### src/rtl/twist.sv
// Twisted-ring (Johnson) counter, WIDTH bits, period 2*WIDTH; output is the state register itself.
// One step per clk edge with no stall; any state outside the ring is forced back to zero on the next edge.
module twist #(
    parameter int WIDTH = 8
) (
    input  logic             clk,
    input  logic             rst,
    output logic [WIDTH-1:0] cnt
);

    logic [WIDTH-1:0] cnt_q;
    logic [WIDTH-1:0] cnt_d;
    logic [WIDTH-2:0] pair_diff;
    logic             state_legal;

    // Ring states have at most one boundary between their run of ones and run of zeros.
    assign pair_diff   = cnt_q[WIDTH-2:0] ^ cnt_q[WIDTH-1:1];
    assign state_legal = ((pair_diff & (pair_diff - (WIDTH-1)'(1))) == '0);

    always_comb begin
        cnt_d = '0;
        if (state_legal) begin
            cnt_d = {cnt_q[WIDTH-2:0], ~cnt_q[WIDTH-1]};
        end
    end

    always_ff @(posedge clk) begin
        if (!rst) begin
            cnt_q <= '0;
        end else begin
            cnt_q <= cnt_d;
        end
    end

    assign cnt = cnt_q;

endmodule

### config.mk
export PLATFORM = asap7
export DESIGN_NAME = twist
export DESIGN_NICKNAME = d
export VERILOG_FILES = /design/src/rtl/twist.sv
export SDC_FILE = /design/constraint.sdc
export NUM_CORES = 1
export LEC_CHECK = 0
export ABC_CLOCK_PERIOD_IN_PS = 143
export BUFFER_PORTS_ARGS = -buffer_cell BUFx2_ASAP7_75t_R
export CAP_MARGIN = 25
export CORE_AREA = 2 2 6.1 6.3
export CORNER = BC
export CTS_BUF_LIST = BUFx16f_ASAP7_75t_R
export DETAILED_ROUTE_END_ITERATION = 7
export DIE_AREA = 0 0 8.1 8.3
export HOLD_SLACK_MARGIN = 15.0
export PLACE_DENSITY = 0.55
export SETUP_SLACK_MARGIN = 50.0
export SYNTH_ARGS = -nofsm -noshare
export SYNTH_HDL_FRONTEND = slang
export SYNTH_SLANG_ARGS = --single-unit
export TNS_END_PERCENT = 10
### constraint.sdc
# times in ps, capacitances in fF
create_clock -name clk -period 143 [get_ports clk]
set_input_delay 42.9 -clock clk [delete_from_list [all_inputs] [get_ports clk]]
set_output_delay 42.9 -clock clk [all_outputs]
set_load 5 [all_outputs]
==> metrics, run 1 <==
unique cell type count in the Yosys netlist=17; CTS Buffer Depth=2; fin util=approximately 63%; Critical Path, Cell by Cell=BUFx3 -> INVx2 -> BUFx3 -> BUFx6f; Worst setup EP type=output pin; TritonCTS Buffers=3; Yosys top cell area share=about two fifths; Global Route Usage Sum=around 2.6%; final WL=127 um; Post-Layout Cell Count=between 100 and 150; Die X=around 8.1 um; M4 WL=11 um; NumNets Final=76; first-pass GRT wire length=roughly 210 um; H-tree levels=1; starting density of the core=35.4%; status=finished with violations; Placed Cells=94; core area=about 16 um2; M3 routed WL=a little over 60 um; Tmin final=between 150 and 200 ps; XOR/XNOR Fraction of Synth Area=0%; synthesized instance count=between 40 and 50; final setup vio count=15; Final Hold Fails=0; VDD IR max=around 9200 uV; CTS sink cnt=8; Max Used Layer=M5; largest cells by area after synthesis=DFFHQNx1 (41%), AND4x2 (16%), NAND2x1 (9.2%), AO21x1 (6.1%), INVx1 (3.8%); slowest stage delay, CP=~38 ps; crit path launch type=flop; DRT iter0 DRCs=1; wire per inst=around 1.2 um; fraction of layout cells with a size suffix above 1=68.5%; pin count of the biggest net entering global routing=9; WP data arrival=about 110 ps; worst setup margin=-14.2 ps; area share of fa/ha/maj cells after synthesis=0%; IO Count=10; predominant post-synthesis flop cell=DFFHQNx1; # rows=15; maxcap violations=0; DP HPWL=91.7 um; Critical Path Fanout Max=2; gr ovfl total=0; largest area contributor in the netlist=DFFHQNx1; WS Path Type=reg2out; HP Class=reg2reg; post-route ant nets=0; Compound-Gate Fraction of Synth Area=between 10% and 20%; synthesized flop and latch total=8; max reg flops=8; CTS Hold Bufs=0; via count=around 500; Vias/cell=approximately 4.9; Final Power=approximately 0.00040 W; Syn Area/Cell=between 0.1 and 0.15 um2; post-route clock period utilization=110%; sequential element share of the synthesized area=around two fifths; RSZ-0062 raised after global routing=yes; CP max-delay cell=DFFHQNx1; clk slew on worst S/H paths=between 5 and 6 ps; Leakage=slightly below 9 nW; TritonRoute pass-1 iters=4; chip height=~8.3 um; Critical Path RT=between 100 and 150 ps; largest family of logic cells by synthesized area=simple AND/OR/NAND/NOR gates; Top Family by Delay on Critical Path=buffers and inverters; GPL Wtd Cong=around 0.53; Mapped Nets=47; Max Freq=about 6.4 GHz; pwr dens=slightly below 40,000 mW/mm2; number of port buffers=9; diode count=0; Final Max Tran Viols=0; Worst-Skew Late Latency=27 ps; CP most frequent cell=BUFx3; Async S/R FF share, synth=0%; M2 WL=46 um; die footprint=slightly below 70 um2; Max-slew headroom=between 80 and 90%; Layout Area Growth over Synthesis=78.1%; CTS tree=built; vias in the first global route=506; worst-margin pin slew=about 39 ps; Synth Cell Area=roughly 5.7 um2; simple-gate share of the synthesized area=between 30% and 40%; hold_ws=~47 ps; failing checks=setup timing; root buf cell=BUFx16f; Synth Warn #=1; Buf/Inv on CP=4; post-route clock skew=just under 0.9 ps; top cells by count, synth=AND4x2 (8), DFFHQNx1 (8), NAND2x1 (6), INVx1 (5), AO21x1 (4); dpl cell area=just over 8 um2; final instance area=10.2 um2; DR DRC count=0
## worst reg2reg max path: stages (launching register included)
cell	delay (ps)
DFFHQNx1	37
BUFx3	17
OR4x1	27
AND2x4	15
AOI22x1	21
AND4x2	29
## power breakdown
group	internal (W)	total, W	leakage, nW	switching (W)
clock network	0.000192	0.000241	0.995	0.0000486
logic	0.0000341	0.0000649	6.30	0.0000308
registers	0.0000942	0.0000991	1.39	0.00000489
## layer usage
layer	up-vias	global-route usage, %
M4	10	1.80
M3	22	5.06
M1	210	-
M7	-	0
M2	267	4.04
M6	0	0
M5	0	1.80
## stage by stage
| step | setup TNS, ps | worst slack (ps) |
|---|---|---|
| 4_1_cts | -147 | -13.2 |
| 5_1_grt | -201 | -16.8 |
| 3_5_place_dp | -99.5 | -14.1 |
| 6_report | -159 | -14.2 |
| 2_1_floorplan | -79.0 | -10.4 |
| 3_3_place_gp | -98.6 | -13.8 |
## worst paths after layout
kind / start / endpoint / slack, ps / cells after the start
max reg2reg: cnt[6] / cnt[1] / -14 / 5
max: cnt[6] / cnt[6] / -14 / 4
min: cnt[0] / cnt[1] / 47 / 2
min reg2reg: cnt[0] / cnt[1] / 47 / 2
## layout make-up
| cell class | count | area [um2] |
|---|---|---|
| clock buffer | 3 | 0.962 |
| clock inverter | 1 | 0.0437 |
| fill | 89 | 5.98 |
| inverter | 8 | 0.525 |
| multi-input combinational | 28 | 2.86 |
| sequential | 8 | 2.36 |
| tap | 30 | 0.875 |
| timing repair buffer | 25 | 2.58 |
## logic make-up after synthesis
| family | Yosys count |
|---|---|
| and+or+nand+nor | 22 |
| buffers and inverters | 9 |
| AOI/OAI and AO/OA | 6 |
| DFF | 8 |
## layout by cell type, fill, tap and decap left out, drive strengths merged
cell type / netlist / layout
BUF: 1 / 28
AND4: 9 / 9
INV: 8 / 9
DFFHQN: 8 / 8
NAND2: 6 / 6
AO21: 4 / 4
OR2: 2 / 2
AND2: 2 / 2
NOR2: 1 / 1
OR4: 1 / 1
AOI22: 1 / 1
OR3: 1 / 1
OA211: 1 / 1
## what timing repair did
| action | in CTS | in global routing |
|---|---|---|
| setup endpoints to repair | 16 | 16 |
| gates resized for setup | 25 | 2 |
| pin swaps | 2 | 0 |
| setup buffers | 5 | 0 |
| gates cloned | 0 | 0 |
Note: power is estimated with default switching activity, not from simulation.
==> inputs of run 2 (changes only) <==
==> constraint.sdc (replaced) <==
# times in ps, capacitances in fF
create_clock -name clk -period 143 [get_ports clk]
set_input_delay 0 -clock clk [delete_from_list [all_inputs] [get_ports clk]]
set_output_delay 0 -clock clk [all_outputs]
set_load 5 [all_outputs]
==> run 2 against run 1 <==
  * The run still ends with setup timing unresolved
  * Core utilization is 2.2 points lower
  * Largest cell class unchanged
  * Non-clock buffer count is 4 lower
  * Wire length is 2.4% lower
  * Combinational power is 4.2% lower
  * Power is 0.48% lower
  * Critical endpoint is now cnt[2]
  * Highest routed layer unchanged
  * Critical path depth stayed put
==> metrics, run 2 (synthesis gave the netlist of run 1 again) <==
DP HPWL=91.7 um; Layout Area Growth over Synthesis=72.0%; Final Hold Fails=0; gr ovfl total=0; worst setup margin=-12.0 ps; die footprint=67.2 um2; RSZ-0062 raised after global routing=yes; clk slew on worst S/H paths=around 6 ps; first-pass GRT wire length=205 um; Final Max Tran Viols=0; worst-margin pin slew=between 30 and 40 ps; DR DRC count=0; Max-slew headroom=just under 90%; M3 routed WL=61 um; pwr dens=40,900 mW/mm2; HP Class=in2reg; maxcap violations=0; TritonRoute pass-1 iters=4; WS Path Type=reg2reg; internal power=0.000319 W; CTS tree=built; post-route clock skew=about 0.99 ps; Die X=approximately 8 um; R2R Setup Slk=-12 ps; Placed Cells=94; most common cell after layout, fill and taps aside=BUFx3; GPL Wtd Cong=0.530; Post-Layout Cell Count=99; # rows=15; fraction of layout cells with a size suffix above 1=66.7%; number of port buffers=9; Global Route Usage Sum=approximately 2.5%; crit path launch type=flop; Gate power share=around 15%; post-route ant nets=0; Worst setup EP type=flop; Critical Path Fanout Max=7; CTS sink cnt=8; chip height=8.30 um; DRT iter0 DRCs=4; VDD IR max=roughly 9400 uV; setup TNS=-82.2 ps; status=finished with violations; root buf cell=BUFx16f; max reg flops=8; pin count of the biggest net entering global routing=9; failing checks=setup timing; wire per inst=roughly 1.3 um; TritonCTS Buffers=3; sw power=roughly 0.000084 W; Vias/cell=5.00; final WL=between 100 and 150 um; CTS Buffer Depth=2; Leakage=8.13 nW; M4 WL=about 10 um; Worst-Skew Late Latency=27 ps; Max Freq=6.45 GHz; diode count=0; starting density of the core=35.4%; post-route clock period utilization=108%; Clk pwr share=~60%; most frequent cells in the layout=BUFx3 (13), AND4x2 (8), BUFx6f (7); core area=roughly 16 um2; vias in the first global route=slightly below 500; M2 WL=around 45 um; Sw Share=between 20% and 30%; via count=about 500; final setup vio count=8; IO Count=10; number of fill cells=between 90 and 100; H-tree levels=1; WP data arrival=approximately 170 ps; sequential share of power=about 25%; hold_ws=22.4 ps; Critical Path RT=159 ps; NumNets Final=72; Tmin final=155 ps
run 2: cell count changes in the layout (fill, tap and decap cells not counted):
| cell | change |
|---|---|
| BUFx3 | -4 |
run 2: critical path, stage by stage, from the launching register on:
cell and delay, ps:
DFFHQNx2 49, OR4x1 29, AND2x4 15, AOI22x1 21, AND4x2 28
run 2: power by group through the flow:
stage / Clock [W] / Combinational [W] / Sequential, W
after floorplan: 0 / 0.0000378 / 0.000101
after global placement: 0 / 0.0000530 / 0.000100
after detailed placement: 0 / 0.0000529 / 0.000100
after CTS: 0.000242 / 0.0000599 / 0.0000991
after global routing: 0.000246 / 0.0000642 / 0.0000998
final: 0.000241 / 0.0000622 / 0.0000996
run 2: per-stage QoR:
step | area [um2] | power [W] | setup slack [ps] | util [%]
floorplan | 5.74 | 0.000138 | -10.4 | -
global placement | 8.15 | 0.000153 | -13.8 | 50.4
detailed placement | 8.15 | 0.000153 | -14.1 | 50.4
CTS | 9.78 | 0.000401 | -10.6 | 60.5
global route | 9.86 | 0.000410 | -15.5 | 60.9
finish | 9.86 | 0.000403 | -12.0 | 60.9
run 2: cell type report:
cell class              count  area (um2)  share of cell area [%]
clock inverters             1      0.0437                   0.444
well taps                  30       0.875                    8.88
multi-input cells          28        2.86                    29.0
repair buffers             21        2.23                    22.6
flip-flops and latches      8        2.36                    24.0
clock buffers               3       0.962                    9.76
inverters                   8       0.525                    5.33
run 2: repair_timing:
| item | 4_1_cts | 5_1_grt |
|---|---|---|
| hold buffers | 0 | 0 |
| setup endpoints to repair | 16 | 16 |
| endpoints found under the hold margin | 0 | 0 |
| gates cloned | 0 | 0 |
| setup buffers | 1 | 0 |
| pin swaps | 1 | 1 |
| gates resized for setup | 25 | 3 |
run 2: per-layer routing:
metal | GRT usage [%] | share of wire, %
M2 | 3.88 | 36
M3 | 4.69 | 49
M4 | 1.80 | 8.1
M5 | 1.80 | 4.8
M6 | 0 | 0
M7 | 0 | 0
run 2: path summary, 6_finish.rpt:
| kind | from | endpoint | depth (start not counted) |
|---|---|---|---|
| setup / recovery | cnt[4] | cnt[2] | 4 |
| hold / removal | rst | cnt[6] | 3 |
| setup reg to reg | cnt[4] | cnt[2] | 4 |
| hold reg to reg | cnt[0] | cnt[1] | 2 |
==> inputs of run 3 (changes only) <==
--- a/config.mk
+++ b/config.mk
@@ -15,6 +15,7 @@
 export DIE_AREA = 0 0 8.1 8.3
 export HOLD_SLACK_MARGIN = 15.0
 export PLACE_DENSITY = 0.55
+export REMOVE_ABC_BUFFERS = 1
 export SETUP_SLACK_MARGIN = 50.0
 export SYNTH_ARGS = -nofsm -noshare
 export SYNTH_HDL_FRONTEND = slang
==> run 3 against run 2 <==
  * The flow still finishes with violations (setup timing)
  * Critical path type unchanged
  * Via count decreased by 2.0%
  * First-iteration DRC count increased to 2.8 times the previous value
  * Flip-flop and latch count unchanged
  * Fmax decreased by 1.7%
==> metrics, run 3 (synthesis gave the netlist of run 1 again) <==
Final Max Tran Viols=0; HP Class=in2reg; final setup vio count=8; multi-input logic area=roughly 2.9 um2; die footprint=about 67 um2; Worst setup EP type=flop; status=finished with violations; DR DRC count=0; TritonCTS Buffers=3; gr ovfl total=0; most common cell after layout, fill and taps aside=BUFx3; GPL Wtd Cong=about 0.52; number of fill cells=86; CTS Buffer Depth=2; Max-slew headroom=roughly 87%; post-route ant nets=0; Critical Path Fanout Max=7; RSZ-0062 raised after global routing=yes; worst-margin pin slew=about 43 ps; Layout Area Growth over Synthesis=71.2%; CP Launch Point=cnt[4]; failing checks=setup timing; starting density of the core=approximately 35%; TritonRoute pass-1 iters=2; pin count of the biggest net entering global routing=9; IO Count=10; Max Freq=between 6 and 7 GHz; M2 WL=about 48 um; r2r startpoint=cnt[4]; via count=485; root buf cell=BUFx16f; M4 WL=approximately 14 um; vias in the first global route=about 460; VDD IR max=~11,000 uV; first-pass GRT wire length=approximately 210 um; CTS Hold Bufs=0; Global Route Usage Sum=between 2 and 2.5%; Post-Layout Cell Count=97; Reg area=around 2.3 um2; hold path startpoint=rst; WP data arrival=between 150 and 200 ps; H-tree levels=1; WS Path Type=reg2reg; Critical Path RT=about 160 ps; Worst-Skew Late Latency=~27 ps; post-route clock period utilization=110%; final WL=131 um; post-route clock skew=0.779 ps; chip height=~8.3 um; diode count=0; DRT iter0 DRCs=11; NumNets Final=a little over 70; worst setup margin=-14.6 ps; Die X=roughly 8.1 um; Final Power=roughly 0.0004 W; maxcap violations=0; Vias/cell=roughly 5; core area=~16 um2; Placed Cells=94; # rows=15; clk slew on worst S/H paths=around 5.8 ps; CTS tree=built; Tmin final=between 150 and 200 ps; crit path launch type=flop; fraction of layout cells with a size suffix above 1=65.7%; pwr dens=between 40,000 and 50,000 mW/mm2; number of port buffers=9; Leakage=just over 8 nW; DP HPWL=between 90 and 100 um; Final Hold Fails=0; CTS sink cnt=8; max reg flops=8; wire per inst=1.35 um; M3 routed WL=approximately 60 um; most frequent cells in the layout=BUFx3 (10), BUFx6f (9), AND4x2 (8)
run 3: changes by cell type in the layout (fill, tap and decap cells not counted), sizes merged:
cell	change
INV	-1
BUF	-1
run 3: worst max-delay path: stages (launching register included):
cell and delay, ps:
DFFHQNx2 50, OR4x1 29, AND2x4 15, AOI22x1 21, AND4x2 30
run 3: repair_timing:
| item | 4_1_cts | 5_1_grt |
|---|---|---|
| pin swaps | 3 | 2 |
| gates resized for setup | 14 | 15 |
| endpoints found under the setup margin | 16 | 16 |
| setup buffers | 0 | 0 |
| endpoints found under the hold margin | 0 | 0 |
run 3: area by class of cell:
type,instances,share of cell area [%]
Tap cell,30,8.92
Timing Repair Buffer,20,23.0
Inverter,8,5.20
Sequential cell,8,23.9
Multi-Input combinational cell,28,29.1
Clock buffer,3,9.81
run 3: layer usage:
layer	part of all wire [%]	global-route usage (%)
M2	37	4.92
M3	46	4.32
M4	11	2.10
M5	5.3	0.809
M6	0	0
M7	0	0
run 3: path summary, 6_finish.rpt:
check             slack, ps  cells after the start      to
setup / recovery        -15                      4  cnt[2]
hold / removal           23                      3  cnt[0]
setup reg to reg        -15                      4  cnt[2]
hold reg to reg          50                      2  cnt[1]
run 3: power breakdown:
part / leakage, nW / switching [W] / internal, W
Clock: 0.978 / 0.0000455 / 0.000190
Sequential: 1.35 / 0.00000418 / 0.0000939
Combinational: 5.77 / 0.0000318 / 0.0000345
run 3: metrics by stage:
stage	utilization (%)	hold slack (ps)	cell area (um2)	setup slack (ps)	TNS, ps
after floorplan	-	35.1	5.64	-13.2	-92.5
after global placement	50.6	48.2	8.19	-16.8	-122
after detailed placement	50.6	48.4	8.19	-18.2	-133
after CTS	58.6	22.5	9.48	-14.3	-96.8
after global routing	60.6	24.2	9.81	-19.0	-127
final	60.6	22.8	9.81	-14.6	-95.8
